This design was run with a modified .lib file in place of the original IHP SG13G2 PDK's. Gate delays, capacitances and power were changed (see the excerpt below), so these are not the results of the original IHP SG13G2. The PDK's .lef, .gds and wire RC files are unchanged.

## src/rtl/hazard_ctrl_unit_pkg.sv

```systemverilog
// Shared pipeline definitions for the hazard control unit.
// Contents: FSM state encoding and the performance counter width.
package hazard_ctrl_unit_pkg;

    typedef enum logic [1:0] {
        RUN      = 2'd0,
        LU_STALL = 2'd1,
        MEM_WAIT = 2'd2
    } hz_state_t;

    localparam int unsigned CNT_W = 16;

endpackage : hazard_ctrl_unit_pkg

```

## src/rtl/hazard_ctrl_unit_sat_counter16.sv

```systemverilog
// Saturating up-counter used for pipeline performance statistics.
// Ports:
//   clk   - clock, counts on posedge
//   rst_n - asynchronous active-low clear
//   en    - count enable for this cycle
//   count - current value, sticks at all-ones
module sat_counter16
    import hazard_ctrl_unit_pkg::*;
(
    input  logic             clk,
    input  logic             rst_n,
    input  logic             en,
    output logic [CNT_W-1:0] count
);

    always_ff @(posedge clk or negedge rst_n) begin
        if (!rst_n) begin
            count <= '0;
        end else if (en && (count != '1)) begin
            count <= count + 1'b1;
        end
    end

endmodule : sat_counter16

```

## src/rtl/hazard_ctrl_unit.sv

```systemverilog
// Pipeline hazard controller: load-use stalls, taken-branch flushes and
// data-memory wait handling with a sticky timeout flag.
// Ports:
//   clk, rst_n                     - clock, asynchronous active-low reset
//   id_rs, id_rt, id_uses_rt       - source operands of the instruction in ID
//   ex_mem_read, ex_rt             - load in EX and its destination register
//   branch_taken                   - ID resolved a taken branch/jump
//   dmem_busy                      - data memory not complete this cycle
//   hold, IF_flush                 - IF/ID hold, and flush (valid only with hold)
//   pc_write, id_ex_bubble         - PC enable, NOP insertion into ID/EX
//   stall_count, flush_count       - saturating performance counters
//   mem_timeout                    - sticky memory-wait timeout error
module hazard_ctrl_unit
    import hazard_ctrl_unit_pkg::*;
#(
    parameter int unsigned LU_CYCLES   = 1,
    parameter int unsigned MEM_TIMEOUT = 255
) (
    input  logic             clk,
    input  logic             rst_n,
    input  logic [4:0]       id_rs,
    input  logic [4:0]       id_rt,
    input  logic             id_uses_rt,
    input  logic             ex_mem_read,
    input  logic [4:0]       ex_rt,
    input  logic             branch_taken,
    input  logic             dmem_busy,
    output logic             hold,
    output logic             IF_flush,
    output logic             pc_write,
    output logic             id_ex_bubble,
    output logic [CNT_W-1:0] stall_count,
    output logic [CNT_W-1:0] flush_count,
    output logic             mem_timeout
);

    localparam logic [1:0] LU_LOAD = 2'(LU_CYCLES - 1);
    localparam logic [7:0] TO_LIM  = 8'(MEM_TIMEOUT);

    hz_state_t  state, state_nx;
    logic [1:0] lu_cnt, lu_cnt_nx;
    logic [7:0] wait_cnt, wait_cnt_nx;
    logic       timeout_nx;
    logic       lu_hazard;

    assign lu_hazard = ex_mem_read && (ex_rt != '0) &&
                       ((ex_rt == id_rs) || (id_uses_rt && (ex_rt == id_rt)));

    always_comb begin
        hold         = 1'b0;
        IF_flush     = 1'b0;
        pc_write     = 1'b1;
        id_ex_bubble = 1'b0;
        state_nx     = state;
        lu_cnt_nx    = lu_cnt;
        wait_cnt_nx  = wait_cnt;

        // MEM_WAIT with memory ready falls through to the same priority
        // evaluation as RUN; a timed-out unit stays frozen in MEM_WAIT.
        if ((state == RUN) ||
            ((state == MEM_WAIT) && !dmem_busy && !mem_timeout)) begin
            wait_cnt_nx = '0;
            state_nx    = RUN;
            if (dmem_busy) begin
                hold        = 1'b1;
                pc_write    = 1'b0;
                wait_cnt_nx = 8'd1;
                state_nx    = MEM_WAIT;
            end else if (lu_hazard) begin
                hold         = 1'b1;
                pc_write     = 1'b0;
                id_ex_bubble = 1'b1;
                lu_cnt_nx    = LU_LOAD;
                state_nx     = (LU_CYCLES > 1) ? LU_STALL : RUN;
            end else if (branch_taken) begin
                hold     = 1'b1;
                IF_flush = 1'b1;
            end
        end else if (state == LU_STALL) begin
            hold     = 1'b1;
            pc_write = 1'b0;
            if (dmem_busy) begin
                wait_cnt_nx = 8'd1;
                state_nx    = MEM_WAIT;
            end else begin
                id_ex_bubble = 1'b1;
                lu_cnt_nx    = lu_cnt - 2'd1;
                // lu_cnt reaches 0 at this edge, so RUN follows.
                if (lu_cnt <= 2'd1) begin
                    state_nx = RUN;
                end
            end
        end else if (state == MEM_WAIT) begin
            hold     = 1'b1;
            pc_write = 1'b0;
            if (dmem_busy && (wait_cnt != 8'hFF)) begin
                wait_cnt_nx = wait_cnt + 8'd1;
            end
        end else begin
            state_nx = RUN;
        end

        // wait_cnt counts every busy cycle, including the one that enters MEM_WAIT.
        timeout_nx = mem_timeout || (dmem_busy && (wait_cnt_nx == TO_LIM));

        if (!rst_n) begin
            hold         = 1'b0;
            IF_flush     = 1'b0;
            pc_write     = 1'b0;
            id_ex_bubble = 1'b1;
        end
    end

    always_ff @(posedge clk or negedge rst_n) begin
        if (!rst_n) begin
            state       <= RUN;
            lu_cnt      <= '0;
            wait_cnt    <= '0;
            mem_timeout <= 1'b0;
        end else begin
            state       <= state_nx;
            lu_cnt      <= lu_cnt_nx;
            wait_cnt    <= wait_cnt_nx;
            mem_timeout <= timeout_nx;
        end
    end

    sat_counter16 u_stall_cnt (
        .clk   (clk),
        .rst_n (rst_n),
        .en    (hold && !IF_flush),
        .count (stall_count)
    );

    sat_counter16 u_flush_cnt (
        .clk   (clk),
        .rst_n (rst_n),
        .en    (IF_flush),
        .count (flush_count)
    );

endmodule : hazard_ctrl_unit

```

## config.mk

```make
export PLATFORM = ihp-sg13g2
export DESIGN_NAME = hazard_ctrl_unit
export DESIGN_NICKNAME = d
export VERILOG_FILES = /design/src/rtl/hazard_ctrl_unit_pkg.sv /design/src/rtl/hazard_ctrl_unit_sat_counter16.sv /design/src/rtl/hazard_ctrl_unit.sv
export SDC_FILE = /design/constraint.sdc
export NUM_CORES = 1
export LEC_CHECK = 0
export BUFFER_PORTS_ARGS = -buffer_cell sg13g2_buf_2
export CAP_MARGIN = 20
export CORE_ASPECT_RATIO = 0.8
export CORE_MARGIN = 22
export CORE_UTILIZATION = 40
export CTS_CLUSTER_SIZE = 4
export DETAILED_ROUTE_END_ITERATION = 12
export GPL_TIMING_DRIVEN = 0
export HOLD_SLACK_MARGIN = 0.15
export LIB_FILES = /design/modified/sg13g2_stdcell_typ_1p20V_25C.lib
export PLACE_DENSITY = 0.64
export SLEW_MARGIN = 20
export SYNTH_ARGS = -nofsm -noshare
export SYNTH_HDL_FRONTEND = slang
export SYNTH_SLANG_ARGS = --single-unit
```

## constraint.sdc

```tcl
create_clock -name clk -period 1.8 [get_ports clk]
set_input_delay 0.18 -clock clk [delete_from_list [all_inputs] [get_ports clk]]
set_output_delay 0.18 -clock clk [all_outputs]
set_load 0.01 [all_outputs]
```

## ihp-sg13g2_excerpts/config.mk

```make
# From ihp-sg13g2/config.mk (excerpt)
# A value set with ?= is a default, which the design's own settings replace.
export DONT_USE_CELLS += \
sg13g2_lgcp_1 \
sg13g2_sighold \
sg13g2_slgcp_1 \
sg13g2_dfrbp_2
export CORE_MARGIN ?= 17.5
export PLACE_DENSITY ?= 0.65
export MIN_ROUTING_LAYER    ?= Metal2
export MAX_ROUTING_LAYER    ?= Metal5
```

## ihp-sg13g2_excerpts/tech.lef

```lef
# From ihp-sg13g2/lef/sg13g2_tech.lef (excerpt)
LAYER Metal1
  TYPE ROUTING ;
  DIRECTION HORIZONTAL ;
  PITCH 0.42 ;
  WIDTH 0.16 ;
END Metal1
LAYER Metal2
  TYPE ROUTING ;
  DIRECTION VERTICAL ;
  PITCH 0.48 ;
  WIDTH 0.20 ;
END Metal2
LAYER Metal3
  TYPE ROUTING ;
  DIRECTION HORIZONTAL ;
  PITCH 0.42 ;
  WIDTH 0.20 ;
END Metal3
LAYER Metal4
  TYPE ROUTING ;
  DIRECTION VERTICAL ;
  PITCH 0.48 ;
  WIDTH 0.20 ;
END Metal4
LAYER Metal5
  TYPE ROUTING ;
  DIRECTION HORIZONTAL ;
  PITCH 0.42 ;
  WIDTH 0.20 ;
END Metal5
# From ihp-sg13g2/lef/sg13g2_stdcell.lef (excerpt)
SITE CoreSite
  CLASS CORE ;
  SIZE 0.48 BY 3.78 ;
END CoreSite
```

## ihp-sg13g2_excerpts/setRC.tcl

```tcl
# From ihp-sg13g2/setRC.tcl (excerpt)
# kohm/um and pF/um, for estimates until the routed wires are extracted.
set_layer_rc -layer Metal2 -resistance 2.53519E-03 -capacitance 1.69121E-04
set_layer_rc -layer Metal3 -resistance 1.54329E-03 -capacitance 1.82832E-04
set_layer_rc -layer Metal4 -resistance 6.31424E-04 -capacitance 1.66454E-04
set_layer_rc -layer Metal5 -resistance 6.84051E-04 -capacitance 8.57431E-05
set_wire_rc -signal -resistance 2.07259E-03 -capacitance 1.73072E-04
set_wire_rc -clock -resistance 2.48603E-03 -capacitance 1.44812E-04
```

## ihp-sg13g2_excerpts/modified/cells.lib

```liberty
/* modified .lib (not the original values) */
/* Excerpt of the modified library that the flow read. Cells: for some kinds of gate, the type with
   the most instances after synthesis. It also covers part of the worst setup path after synthesis.
   Some of that path's arcs have their delay table, with only the index points near the path's slews
   and loads. Where several tables fit an arc's edges, the slowest sets its delay; tables that set
   no delay on this path are left out. The other tables are samples, cut to their first index
   points. Everything else is left out. */
/* /design/modified/sg13g2_stdcell_typ_1p20V_25C.lib (modified) */
library (sg13g2_stdcell_typ_1p20V_25C) {
  delay_model : table_lookup;
  capacitive_load_unit (1,pf);
  leakage_power_unit : "1pW";
  time_unit : "1ns";
  voltage_unit : "1V";
  input_threshold_pct_fall : 50;
  input_threshold_pct_rise : 50;
  nom_voltage : 1.2;
  output_threshold_pct_fall : 50;
  output_threshold_pct_rise : 50;
  slew_lower_threshold_pct_fall : 20;
  slew_lower_threshold_pct_rise : 20;
  slew_upper_threshold_pct_fall : 80;
  slew_upper_threshold_pct_rise : 80;
  power_lut_template (POWER_7x7ds1) {
    variable_1 : input_transition_time;
    variable_2 : total_output_net_capacitance;
  }
  lu_table_template (TIMING_DELAY_7x7ds1) {
    variable_1 : input_net_transition;
    variable_2 : total_output_net_capacitance;
  }
  power_lut_template (passive_POWER_7x1ds1) {
    variable_1 : input_transition_time;
  }
  cell (sg13g2_a21oi_1) {
    area : 9.072;
    cell_leakage_power : 174.005;
    pin (Y) {
      direction : "output";
      function : "!((A1*A2)+B1)";
      timing () {
        related_pin : "A1";
        timing_sense : negative_unate;
        timing_type : combinational;
        cell_rise (TIMING_DELAY_7x7ds1) {
          index_1 ("0.0186, 0.0966, 0.174");
          index_2 ("0.001, 0.0234, 0.039");
          values ( \
            "0.0356518, 0.135814, 0.204239", \
            "0.0552123, 0.160483, 0.22923", \
            "0.0659198, 0.181224, 0.250846" \
          );
        }
      }
    }
    pin (A1) {
      direction : "input";
      capacitance : 0.00313448;
    }
    pin (A2) {
      direction : "input";
      capacitance : 0.00317147;
    }
    pin (B1) {
      direction : "input";
      capacitance : 0.00299342;
    }
  }
  cell (sg13g2_and2_1) {
    area : 9.072;
    cell_leakage_power : 220.176;
    pin (X) {
      direction : "output";
      function : "(A*B)";
    }
    pin (A) {
      direction : "input";
      capacitance : 0.00185607;
    }
    pin (B) {
      direction : "input";
      capacitance : 0.00185137;
    }
  }
  cell (sg13g2_and4_1) {
    area : 14.5152;
    pin (X) {
      direction : "output";
      function : "(A*B*C*D)";
      timing () {
        related_pin : "C";
        timing_sense : positive_unate;
        timing_type : combinational;
        cell_rise (TIMING_DELAY_7x7ds1) {
          index_1 ("0.0186, 0.0966, 0.174");
          index_2 ("0.001, 0.0234");
          values ( \
            "0.177737, 0.286749", \
            "0.21482, 0.324211", \
            "0.243085, 0.353979" \
          );
        }
      }
      timing () {
        related_pin : "D";
        timing_sense : positive_unate;
        timing_type : combinational;
        cell_rise (TIMING_DELAY_7x7ds1) {
          index_1 ("0.0186, 0.0966, 0.174");
          index_2 ("0.001, 0.0234");
          values ( \
            "0.182966, 0.291495", \
            "0.219581, 0.328611", \
            "0.246473, 0.356873" \
          );
        }
      }
    }
    pin (A) {
      direction : "input";
      capacitance : 0.00172993;
    }
    pin (B) {
      direction : "input";
      capacitance : 0.00182193;
    }
    pin (C) {
      direction : "input";
      capacitance : 0.00181857;
    }
    pin (D) {
      direction : "input";
      capacitance : 0.00182438;
    }
  }
  cell (sg13g2_buf_2) {
    area : 9.072;
    cell_leakage_power : 415.738;
    pin (X) {
      direction : "output";
      function : "A";
      timing () {
        related_pin : "A";
        timing_sense : positive_unate;
        timing_type : combinational;
        cell_rise (TIMING_DELAY_7x7ds1) {
          index_1 ("0.0186, 0.0966, 0.174");
          index_2 ("0.001, 0.0468");
          values ( \
            "0.0504615, 0.113582", \
            "0.0841576, 0.148251", \
            "0.10596, 0.171386" \
          );
        }
      }
    }
    pin (A) {
      direction : "input";
      capacitance : 0.00230495;
    }
  }
  cell (sg13g2_dfrbpq_1) {
    area : 48.9888;
    cell_leakage_power : 694.302;
    pin (Q) {
      direction : "output";
      function : "IQ";
      timing () {
        related_pin : "CLK";
        timing_sense : non_unate;
        timing_type : rising_edge;
        cell_rise (TIMING_DELAY_7x7ds1) {
          index_1 ("0.0186, 0.0966, 0.174");
          index_2 ("0.001, 0.0234");
          values ( \
            "0.115671, 0.163951", \
            "0.143473, 0.192179", \
            "0.162468, 0.211085" \
          );
        }
      }
    }
    pin (CLK) {
      direction : "input";
      capacitance : 0.00232653;
      internal_power () {
        rise_power (passive_POWER_7x1ds1) {
          index_1 ("0.0186, 0.0966");
          values ( \
            "0.0186691, 0.0180162" \
          );
        }
      }
    }
    pin (D) {
      direction : "input";
      capacitance : 0.00119248;
    }
    pin (RESET_B) {
      direction : "input";
      capacitance : 0.00427279;
    }
    ff (IQ,IQN) {
      clear : "RESET_B'";
      clocked_on : "CLK";
      next_state : "D";
    }
  }
  cell (sg13g2_inv_1) {
    area : 5.4432;
    cell_leakage_power : 88.8345;
    pin (Y) {
      direction : "output";
      function : "!(A)";
      timing () {
        related_pin : "A";
        timing_sense : negative_unate;
        timing_type : combinational;
        cell_rise (TIMING_DELAY_7x7ds1) {
          index_1 ("0.0186, 0.0966");
          index_2 ("0.001, 0.0234");
          values ( \
            "0.0255002, 0.105272", \
            "0.0493934, 0.15795" \
          );
        }
      }
    }
    pin (A) {
      direction : "input";
      capacitance : 0.00255203;
    }
  }
  cell (sg13g2_mux2_1) {
    area : 18.144;
    cell_leakage_power : 509.922;
    pin (X) {
      direction : "output";
      function : "(!S*A0)+(S*A1)";
      timing () {
        related_pin : "A0";
        timing_sense : positive_unate;
        timing_type : combinational;
        cell_rise (TIMING_DELAY_7x7ds1) {
          index_1 ("0.0186, 0.0966");
          index_2 ("0.001, 0.0234, 0.039");
          values ( \
            "0.0606548, 0.114873, 0.148953", \
            "0.08792, 0.142394, 0.176548" \
          );
        }
      }
    }
    pin (A0) {
      direction : "input";
      capacitance : 0.00300299;
    }
    pin (A1) {
      direction : "input";
      capacitance : 0.00311538;
    }
    pin (S) {
      direction : "input";
      capacitance : 0.00545433;
    }
  }
  cell (sg13g2_nand3_1) {
    area : 9.072;
    cell_leakage_power : 194.422;
    pin (Y) {
      direction : "output";
      function : "!(A*B*C)";
      internal_power () {
        related_pin : "C";
        rise_power (POWER_7x7ds1) {
          index_1 ("0.0186, 0.0966, 0.174");
          index_2 ("0.001, 0.0234");
          values ( \
            "0.00332957, 0.00334644", \
            "0.003029, 0.00319539", \
            "0.00311378, 0.00311554" \
          );
        }
      }
    }
    pin (A) {
      direction : "input";
      capacitance : 0.00213103;
    }
    pin (B) {
      direction : "input";
      capacitance : 0.00222702;
    }
    pin (C) {
      direction : "input";
      capacitance : 0.00220459;
    }
  }
  cell (sg13g2_nand4_1) {
    area : 10.8864;
    pin (Y) {
      direction : "output";
      function : "!(A*B*C*D)";
      timing () {
        related_pin : "D";
        timing_sense : negative_unate;
        timing_type : combinational;
        cell_fall (TIMING_DELAY_7x7ds1) {
          index_1 ("0.0186, 0.0966");
          index_2 ("0.001, 0.0234, 0.039");
          values ( \
            "0.0580694, 0.182623, 0.268407", \
            "0.0761558, 0.202989, 0.289026" \
          );
        }
      }
    }
    pin (A) {
      direction : "input";
      capacitance : 0.00212456;
    }
    pin (B) {
      direction : "input";
      capacitance : 0.00222765;
    }
    pin (C) {
      direction : "input";
      capacitance : 0.00224151;
    }
    pin (D) {
      direction : "input";
      capacitance : 0.00221951;
    }
  }
  cell (sg13g2_nor3_1) {
    area : 9.072;
    cell_leakage_power : 263.383;
    pin (Y) {
      direction : "output";
      function : "!(A+B+C)";
      timing () {
        related_pin : "A";
        timing_sense : negative_unate;
        timing_type : combinational;
        cell_rise (TIMING_DELAY_7x7ds1) {
          index_1 ("0.0186, 0.0966");
          index_2 ("0.001, 0.0234");
          values ( \
            "0.0890493, 0.319698", \
            "0.118714, 0.351461" \
          );
        }
      }
    }
    pin (A) {
      direction : "input";
      capacitance : 0.00334219;
    }
    pin (B) {
      direction : "input";
      capacitance : 0.00335471;
    }
    pin (C) {
      direction : "input";
      capacitance : 0.00321762;
    }
  }
  cell (sg13g2_o21ai_1) {
    area : 9.072;
    cell_leakage_power : 214.022;
    pin (Y) {
      direction : "output";
      function : "!((A1+A2)*B1)";
      timing () {
        related_pin : "A1";
        timing_sense : negative_unate;
        timing_type : combinational;
        cell_rise (TIMING_DELAY_7x7ds1) {
          index_1 ("0.0186, 0.0966, 0.174");
          index_2 ("0.001, 0.0234, 0.039");
          values ( \
            "0.0614942, 0.205737, 0.304505", \
            "0.0877204, 0.235549, 0.334578", \
            "0.104773, 0.261064, 0.360455" \
          );
        }
      }
    }
    pin (A1) {
      direction : "input";
      capacitance : 0.00350641;
    }
    pin (A2) {
      direction : "input";
      capacitance : 0.00347422;
    }
    pin (B1) {
      direction : "input";
      capacitance : 0.00333802;
    }
  }
  cell (sg13g2_or4_1) {
    area : 14.5152;
    cell_leakage_power : 177.476;
    pin (X) {
      direction : "output";
      function : "(A+B+C+D)";
      timing () {
        related_pin : "A";
        timing_sense : positive_unate;
        timing_type : combinational;
        cell_rise (TIMING_DELAY_7x7ds1) {
          index_1 ("0.0186, 0.0966");
          index_2 ("0.001, 0.0234, 0.039");
          values ( \
            "0.0574175, 0.116612, 0.15417", \
            "0.0940355, 0.1531, 0.19067" \
          );
        }
      }
    }
    pin (A) {
      direction : "input";
      capacitance : 0.00194089;
    }
    pin (B) {
      direction : "input";
      capacitance : 0.00187286;
    }
    pin (C) {
      direction : "input";
      capacitance : 0.00184829;
    }
    pin (D) {
      direction : "input";
      capacitance : 0.00178672;
    }
  }
  cell (sg13g2_xnor2_1) {
    area : 14.5152;
    pin (Y) {
      direction : "output";
      function : "!(A^B)";
      timing () {
        related_pin : "B";
        timing_sense : positive_unate;
        timing_type : combinational;
        when : "A";
        cell_fall (TIMING_DELAY_7x7ds1) {
          index_1 ("0.0186, 0.0966, 0.174");
          index_2 ("0.001, 0.0234");
          values ( \
            "0.0920831, 0.208883", \
            "0.133066, 0.252955", \
            "0.159677, 0.281047" \
          );
        }
      }
    }
    pin (A) {
      direction : "input";
      capacitance : 0.00483474;
    }
    pin (B) {
      direction : "input";
      capacitance : 0.00437595;
    }
  }
  cell (sg13g2_xor2_1) {
    area : 14.5152;
    cell_leakage_power : 410.294;
    pin (X) {
      direction : "output";
      function : "(A^B)";
      internal_power () {
        related_pin : "B";
        rise_power (POWER_7x7ds1) {
          index_1 ("0.0186, 0.0966, 0.174");
          index_2 ("0.001, 0.0234");
          values ( \
            "0.0116518, 0.0109653", \
            "0.0105092, 0.0104181", \
            "0.0102539, 0.0102887" \
          );
        }
      }
    }
    pin (A) {
      direction : "input";
      capacitance : 0.00494093;
    }
    pin (B) {
      direction : "input";
      capacitance : 0.00441662;
    }
  }
}
```

Results with the modified .lib:
* After elaboration in Yosys (flattened, before gate mapping)
Index checks and enable logic that the tools add are counted.
** Operators by class
- Equality and inequality tests :: 13
- Add/sub/neg operators :: 4
- Reduce and logical (&&, ||, !) cells :: 21
- Multiplexer cells :: 40
- $lt $le $gt $ge :: 1
** Operator list (number)
- $mux 8 :: 5
- $add 16x1->16 const B :: 2
- $ne 16x16->1 const B :: 2
- $mux 1 :: 24
- $mux 2 :: 11
- $eq 5x5->1 :: 2
- $logic_and 1x1->1 :: 10
- $add 8x1->8 const B :: 1
- $eq 8x8->1 const B :: 1
- $ne 8x8->1 const B :: 1
- $ne 2x2->1 const B :: 3
- $reduce_bool 5->1 :: 1
- $ne 4x3->1 const B :: 1
- $reduce_and 4->1 :: 1
- $logic_not 1->1 :: 3
- $logic_or 1x1->1 :: 3
- $ne 3x1->1 const B :: 1
- $eq 2x1->1 const B :: 1
- $eq 2x2->1 const B :: 1
- $le 2x1->1 const B :: 1
- $logic_not 2->1 :: 1
- $reduce_and 2->1 :: 1
- $reduce_bool 2->1 :: 1
- $sub 2x1->2 const B :: 1
** Word-level totals
- Word-level logic and storage cells :: 85
- Flip-flop bits (word level) :: 45
- Input port bits :: 21
- Output and inout bits :: 37

* Depth between registers and ports, before layout
- Depth in word-level cells :: 11
- Gate-level depth with buffers :: 8
- Gate-level depth less buffers :: 6

* Cells and area by module
Synthesis repeated with hierarchy kept, for this count alone.
** Second synthesis, totals
- Cell total of the unflattened synthesis :: 217
- Area total of the unflattened synthesis :: 3855.5 µm²
** By module, submodules not included
- sat_counter16 :: seq. area each 783.8 µm², cells an instance 71, area each 1335.4 µm², times used 2
- hazard_ctrl_unit :: seq. area each 489.9 µm², cells an instance 75, area each 1184.8 µm², times used 1

* Worst setup path before layout
OpenSTA, ideal clock, no wires.
- Kind :: reg-to-reg
- Start :: register u_stall_cnt.count[2]
- End :: register u_stall_cnt.count[10]
- Path slack :: 0.625 ns
- Period minus slack after synthesis :: 1.175 ns
- Stages on the path, launching flop included :: 6
- Buffers on the path :: 0
- Arrival :: 1.082 ns
- Cells stage by stage :: dfrbpq_1 and4_1 and4_1 and4_1 nand4_1 xnor2_1
** Between the ends
- Cells in the longest elaborated chain, start to end :: 2
- Elaborated cells between the ends (all ways) :: 3
- Classes of those cells :: 1 x add/sub; 1 x eq/ne; 1 x reduce/logical
** Ends and longest elaborated chain
- start, declared :: RTL line hazard_ctrl_unit_sat_counter16.sv:13 : output logic [CNT_W-1:0] count
- start signal, assigned :: RTL line hazard_ctrl_unit_sat_counter16.sv:20 : count <= count + 1'b1;
- branches (longest 2 deep; another with $add 16x1->16)
Parallel ways; which one is timed is not known.
A chain may end at the register's enable or synchronous reset.

* Worst setup path in the final report
- Start :: input port ex_rt[2]
- End :: output port hold
** Between the ends
- Cells in the longest elaborated chain, start to end :: 8
- Elaborated cells between the ends (all ways) :: 11
- Classes of those cells :: 2 x eq/ne; 4 x mux; 5 x reduce/logical
** Ends and longest elaborated chain
- start, declared :: RTL line hazard_ctrl_unit.sv:25 : input logic [4:0] ex_rt,
- $eq 5x5->1 :: RTL line hazard_ctrl_unit.sv:47 : ((ex_rt == id_rs) || (id_uses_rt && (ex_rt == id_rt)));
- $logic_and 1x1->1 :: RTL line hazard_ctrl_unit.sv:47
- $logic_or 1x1->1 :: RTL line hazard_ctrl_unit.sv:47
- $logic_and 1x1->1 * :: RTL line hazard_ctrl_unit.sv:46 : assign lu_hazard = ex_mem_read && (ex_rt != '0) &&
- $mux 1 * :: RTL line hazard_ctrl_unit.sv:69 : end else if (lu_hazard) begin
- $mux 1 * :: RTL line hazard_ctrl_unit.sv:64 : if (dmem_busy) begin
- $mux 1 * :: RTL line hazard_ctrl_unit.sv:60 : if ((state == RUN) ||
- $mux 1 * :: RTL line hazard_ctrl_unit.sv:106 : if (!rst_n) begin
- end, declared :: RTL line hazard_ctrl_unit.sv:28 : output logic hold,
Every way passes the cells marked *; elsewhere a longest branch is shown, timed or not.

* Use of the excerpt's cells after synthesis
** Instances and area
- dfrbpq_1 :: number 42, area 2057.5 µm²
- xor2_1 :: number 21, area 304.8 µm²
- xnor2_1 :: number 20, area 290.3 µm²
- nand3_1 :: number 15, area 136.1 µm²
- inv_1 :: number 15, area 81.6 µm²
- nor3_1 :: number 13, area 117.9 µm²
- nand4_1 :: number 11, area 119.8 µm²
- and2_1 :: number 9, area 81.6 µm²
- o21ai_1 :: number 8, area 72.6 µm²
- a21oi_1 :: number 6, area 54.4 µm²
- buf_2 :: number 5, area 45.4 µm²
- and4_1 :: number 4, area 58.1 µm²
- mux2_1 :: number 3, area 54.4 µm²
- or4_1 :: number 1, area 14.5 µm²
- types not in the excerpt (13) :: number 44, area 417.2 µm²
- all cells :: number 217, area 3906.3 µm²

* Worst setup path after synthesis, arc by arc
OpenSTA, ideal clock, no wires.
** Start of the path
- Kind :: reg-to-reg
- Clock arrival at the launching flip-flop :: 0.0000 ns
** Arc by arc
- dfrbpq_1 :: timing arc CLK to Q, edges rise to rise, slew at the input 0.0000 ns, load capacitance 0.0189 pF, cell delay 0.1475 ns, output arrival 0.1475 ns
- and4_1 :: timing arc C to X, edges rise to rise, slew at the input 0.0634 ns, load capacitance 0.0061 pF, cell delay 0.2237 ns, output arrival 0.3712 ns
- and4_1 :: timing arc D to X, edges rise to rise, slew at the input 0.0667 ns, load capacitance 0.0084 pF, cell delay 0.2413 ns, output arrival 0.6124 ns
- and4_1 :: timing arc C to X, edges rise to rise, slew at the input 0.0780 ns, load capacitance 0.0115 pF, cell delay 0.2574 ns, output arrival 0.8698 ns
- nand4_1 :: timing arc D to Y, edges rise to fall, slew at the input 0.0939 ns, load capacitance 0.0044 pF, cell delay 0.0945 ns, output arrival 0.9643 ns
- xnor2_1 :: timing arc B to Y, edges fall to fall, slew at the input 0.0646 ns, load capacitance 0.0012 pF, cell delay 0.1173 ns, output arrival 1.0817 ns
** At the end point
- Arrival :: 1.0817 ns
- Required time :: 1.7071 ns
- Path slack :: 0.6254 ns

Results with the modified .lib:
==> report_table.html <==
<table>
<tr><th>Metric</th><th>Value</th></tr>
<tr><th colspan="2">Routing</th></tr>
<tr><td>Number of detailed-route iterations in the first pass</td><td>4</td></tr>
<tr><td>Average vias per placed instance</td><td>5.726</td></tr>
<tr><td>Initial detailed-routing violation count</td><td>67</td></tr>
<tr><td>Routed len/inst</td><td>24.54 microns</td></tr>
<tr><td>Antenna Nets Post-Route</td><td>0</td></tr>
<tr><td>Drt total wl</td><td>7436 microns</td></tr>
<tr><td>Vias after detailed routing</td><td>1,735</td></tr>
<tr><td>Final routed DRC violation total</td><td>0</td></tr>
<tr><th colspan="2">Synth</th></tr>
<tr><td>Count of state elements after synthesis</td><td>42</td></tr>
<tr><td>Fraction of synthesized cell area in xor and xnor cells</td><td>15.23%</td></tr>
<tr><td>Syn Std Cell Area</td><td>0.003906 sq mm</td></tr>
<tr><td>Mapped Avg Cell Area</td><td>18.00 sq um</td></tr>
<tr><td>Dominant combinational cell family by area after synthesis</td><td>simple AND/OR/NAND/NOR gates</td></tr>
<tr><td>Synth Net Count</td><td>238</td></tr>
<tr><td>Synthesized-area fraction occupied by ao, oa, aoi and oai cells</td><td>4.132%</td></tr>
<tr><td>Total number of yosys warnings</td><td>1</td></tr>
<tr><td>Sequential element share of the synthesized area</td><td>52.67%</td></tr>
<tr><td>Portion of netlist area occupied by mux cells</td><td>1.393%</td></tr>
<tr><td>Count of different cell masters after synthesis</td><td>27</td></tr>
<tr><td>Synthesized instance count</td><td>217</td></tr>
<tr><td>Simple-gate portion of the synthesized area</td><td>22.76%</td></tr>
<tr><th colspan="2">Placed design</th></tr>
<tr><td>Total instance count after detailed placement</td><td>287</td></tr>
<tr><td>Placer congestion estimate</td><td>0.5433</td></tr>
<tr><td>DPL Wire Length</td><td>5981 microns</td></tr>
<tr><td>Placed cell areas</td><td>0.004518 sq mm</td></tr>
<tr><td>Input/output buffers</td><td>57</td></tr>
<tr><td>Pre-CTS worst setup slack</td><td>55.56 ps</td></tr>
<tr><th colspan="2">Layout</th></tr>
<tr><td>Nets</td><td>320</td></tr>
<tr><td>Diode count</td><td>0</td></tr>
<tr><td>Design area</td><td>0.004697 sq mm</td></tr>
<tr><td>Area taken by multi-input logic gates</td><td>0.001700 sq mm</td></tr>
<tr><td>Area growth from synthesis to layout</td><td>20.25%</td></tr>
<tr><td>Number of standard cells in the layout, taps in and fillers out</td><td>303</td></tr>
<tr><td>Count of filler cells inserted in the layout</td><td>553</td></tr>
<tr><td>Area used by sequential logic in the layout</td><td>0.002058 sq mm</td></tr>
<tr><td>Fraction of layout instances using a drive strength above 1</td><td>24.42%</td></tr>
<tr><th colspan="2">GRT</th></tr>
<tr><td>Busiest grt layer</td><td>Metal2</td></tr>
<tr><td>Global-route wire length before repair</td><td>11,580 microns</td></tr>
<tr><td>Remaining Overflow, GRT</td><td>0</td></tr>
<tr><td>Global-route total usage across every layer</td><td>5.051%</td></tr>
<tr><td>Metal4 track utilization from global routing</td><td>0%</td></tr>
<tr><td>Global Route Metal2 Usage</td><td>12.85%</td></tr>
<tr><td>Vias in the first global route</td><td>1,845</td></tr>
<tr><td>Antenna violations before repair</td><td>0</td></tr>
<tr><td>Metal3 Usage GRT</td><td>7.944%</td></tr>
<tr><td>Largest net degree at the start of global routing</td><td>9</td></tr>
<tr><th colspan="2">Clocking</th></tr>
<tr><td>Max H-tree Level</td><td>3</td></tr>
<tr><td>Number of buffers added for setup after CTS</td><td>0</td></tr>
<tr><td>Clock slew at reported path FFs</td><td>40 ps</td></tr>
<tr><td>Clock latency at the later pin of the worst-skew pair</td><td>190 ps</td></tr>
<tr><td>TritonCTS sink count</td><td>42</td></tr>
<tr><td>CTS tree</td><td>built</td></tr>
<tr><td>CTS max path bufs</td><td>2</td></tr>
<tr><td>Cell chosen for the clock root</td><td>buf_4</td></tr>
<tr><td>Total clock buffers created by CTS</td><td>9</td></tr>
<tr><th colspan="2">Floorplanning</th></tr>
<tr><td>Vert. Die Dim</td><td>132.4 microns</td></tr>
<tr><td>Core Region</td><td>0.009598 sq mm</td></tr>
<tr><td>Initial core utilization</td><td>40.70%</td></tr>
<tr><td>Top Ports</td><td>58</td></tr>
<tr><td>Number of tapcells</td><td>0</td></tr>
<tr><td>Horizontal extent of the die</td><td>154.5 microns</td></tr>
<tr><td>Die ar.</td><td>0.02045 sq mm</td></tr>
<tr><td>Placement Rows</td><td>23</td></tr>
<tr><th colspan="2">Critical path</th></tr>
<tr><td>Biggest cell delay along the critical path</td><td>180 ps</td></tr>
<tr><td>Cell depth of the worst flop-to-flop path</td><td>8</td></tr>
<tr><td>Critical path capture point type</td><td>output port</td></tr>
<tr><td>Ordered list of cells on the worst path</td><td>buf_2 &gt; xor2_1 &gt; nor4_1 &gt; a22oi_1 &gt; o21ai_1 &gt; buf_2 &gt; buf_1 &gt; buf_2 &gt; buf_1 &gt; o21ai_1 &gt; inv_1 &gt; buf_2</td></tr>
<tr><td>CP endpoint</td><td>hold</td></tr>
<tr><td>Kind of start point of the critical path</td><td>input pin</td></tr>
<tr><td>Critical register-to-register path endpoint</td><td>u_flush_cnt.count[5]$_DFFE_PN0P_</td></tr>
<tr><td>Setup Crit Path Kind</td><td>in2out</td></tr>
<tr><td>Most repeated library cell on the critical path</td><td>buf_2</td></tr>
<tr><td>Max stage delay cell, worst path</td><td>nor4_1</td></tr>
<tr><td>Arrival time worst endpoint</td><td>1460 ps</td></tr>
<tr><td>Worst r2r src</td><td>u_flush_cnt.count[3]$_DFFE_PN0P_</td></tr>
<tr><td>Endpoint required time on the critical path</td><td>1620 ps</td></tr>
<tr><td>Crit path max fanout</td><td>8</td></tr>
<tr><td>Setup crit start</td><td>ex_rt[2]</td></tr>
<tr><td>Setup slack, reg-to-reg</td><td>340 ps</td></tr>
<tr><th colspan="2">Timing</th></tr>
<tr><td>Achievable Freq</td><td>611.2 MHz</td></tr>
<tr><td>Final-layout setup total negative slack</td><td>0 ps</td></tr>
<tr><td>Setup Viol. Count Final</td><td>0</td></tr>
<tr><td>Unrepaired setup endpoints after global routing</td><td>no</td></tr>
<tr><td>Max-Slew Margin vs Limit</td><td>87.21%</td></tr>
<tr><td>Slew at the pin closest to its max-slew limit</td><td>320.7 ps</td></tr>
<tr><td>Worst hold margin</td><td>227.9 ps</td></tr>
<tr><td>Number of failing hold endpoints at the final stage</td><td>0</td></tr>
<tr><td>Post-route setup slack</td><td>163.8 ps</td></tr>
<tr><td>Final min period</td><td>1636 ps</td></tr>
<tr><td>Pins over their fanout limit</td><td>0</td></tr>
<tr><td>Clock skew</td><td>4.311 ps</td></tr>
<tr><td>Final worst-path cycle share</td><td>90.90%</td></tr>
<tr><td>Total count of max-transition violations in the final report</td><td>0</td></tr>
<tr><th colspan="2">Run</th></tr>
<tr><td>Number of violations of the max-capacitance limit</td><td>0</td></tr>
<tr><th colspan="2">Status</th></tr>
<tr><td>Result of the run</td><td>finished clean</td></tr>
<tr><th colspan="2">Power</th></tr>
<tr><td>Cell leakage power</td><td>729.1 nW</td></tr>
<tr><td>Power per unit of standard cell area</td><td>691.9 mW/mm^2</td></tr>
<tr><td>IR Drop Worst-Case VDD</td><td>0.007626 V</td></tr>
<tr><th colspan="2">Hold path</th></tr>
<tr><td>Class of the most critical hold timing path</td><td>reg2reg</td></tr>
</table>
layer usage:
layer,up-vias,routed length (microns)
Metal4,0,45
Metal3,18,3235
Metal5,-,0
Metal2,767,4155
Metal1,950,-
cells by family after synthesis:
family | count (synthesis)
multiplexers | 3
buffers and inverters | 22
flip-flops | 42
AND/OR/NAND/NOR | 92
AO/OA/AOI/OAI | 17
XOR/XNOR | 41
critical path: cells and delay by family:
family	cells	cell delay, ps
AO/OA/AOI/OAI	3	280
buffers and inverters	7	680
AND/OR/NAND/NOR	1	180
XOR/XNOR	1	130
cell type report:
type / count / share of cell area (%)
Timing Repair Buffer: 71 / 13.36
Multi-Input combinational cell: 153 / 36.19
Inverter: 15 / 1.738
Clock inverter: 6 / 0.6952
Clock buffer: 9 / 2.781
Sequential cell: 42 / 43.80
Buffer: 7 / 1.429
registers in the layout, summed over array words and instances (netlist names):
register and flops:
u_flush_cnt.count 16, u_stall_cnt.count 16, wait_cnt 8, mem_timeout 1, state 1
through the flow:
step                total power, W  utilization (%)
floorplan                 0.002692                -
global placement          0.002865            46.09
detailed placement        0.002878            47.07
CTS                       0.003278            48.94
global route              0.003341            48.94
finish                    0.003250            48.94
synth_stat cells:
cell type	instances	area (sq um)
or4_1	1	14.52
nand2_1	12	87.09
and3_1	3	38.10
buf_1	1	7.258
and2_1	9	81.65
nand3_1	15	136.1
a21oi_1	6	54.43
nand2b_1	3	27.22
o21ai_1	8	72.58
and4_1	4	58.06
or3_1	1	12.70
nand4_1	11	119.8
or2_1	1	9.072
buf_4	1	14.52
xor2_1	21	304.8
dfrbpq_1	42	2058
inv_1	15	81.65
nor2_1	10	72.58
mux2_1	3	54.43
nor3_2	1	16.33
a21o_1	1	12.70
a22oi_1	2	21.70
nor4_2	1	21.77
buf_2	5	45.36
nor3_1	13	117.9
nor4_1	7	76.20
xnor2_1	20	290.3
report_power, final:
group | internal [W] | switching, W
combinational | 0.000205 | 0.000151
clock | 0.000208 | 0.000194
sequential | 0.00242 | 0.0000751
total | 0.00283 | 0.000420
worst min-delay path by stage:
stage | start | to | slack (ps) | depth (start not counted)
floorplan | wait_cnt[7]$_DFF_PN0_ | wait_cnt[7]$_DFF_PN0_ | 210 | 2
global placement | u_flush_cnt.count[15]$_DFFE_PN0P_ | u_flush_cnt.count[15]$_DFFE_PN0P_ | 220 | 1
detailed placement | u_flush_cnt.count[15]$_DFFE_PN0P_ | u_flush_cnt.count[15]$_DFFE_PN0P_ | 220 | 1
CTS | wait_cnt[7]$_DFF_PN0_ | wait_cnt[7]$_DFF_PN0_ | 230 | 2
global route | rst_n | u_stall_cnt.count[13]$_DFFE_PN0P_ | 250 | 2
finish | wait_cnt[7]$_DFF_PN0_ | wait_cnt[7]$_DFF_PN0_ | 230 | 2
cells in the final DEF, fill, tap and decap left out, types with 4 or more instances in the layout:
cell type	instances
buf_1	14
inv_1	21
xor2_1	21
and2_1	9
and4_1	4
nor3_1	13
dfrbpq_1	42
buf_2	62
nor2_1	10
nand3_1	15
o21ai_1	8
buf_4	10
xnor2_1	20
nand4_1	11
nor4_1	7
a21oi_1	6
nand2_1	12
what timing repair did:
item                       in CTS  in global routing
gates resized for setup         0                  0
hold endpoints to repair        2                  0
setup endpoints to repair       0                  0
hold buffers                    1                  0
Note: power is estimated with default switching activity, not from simulation.
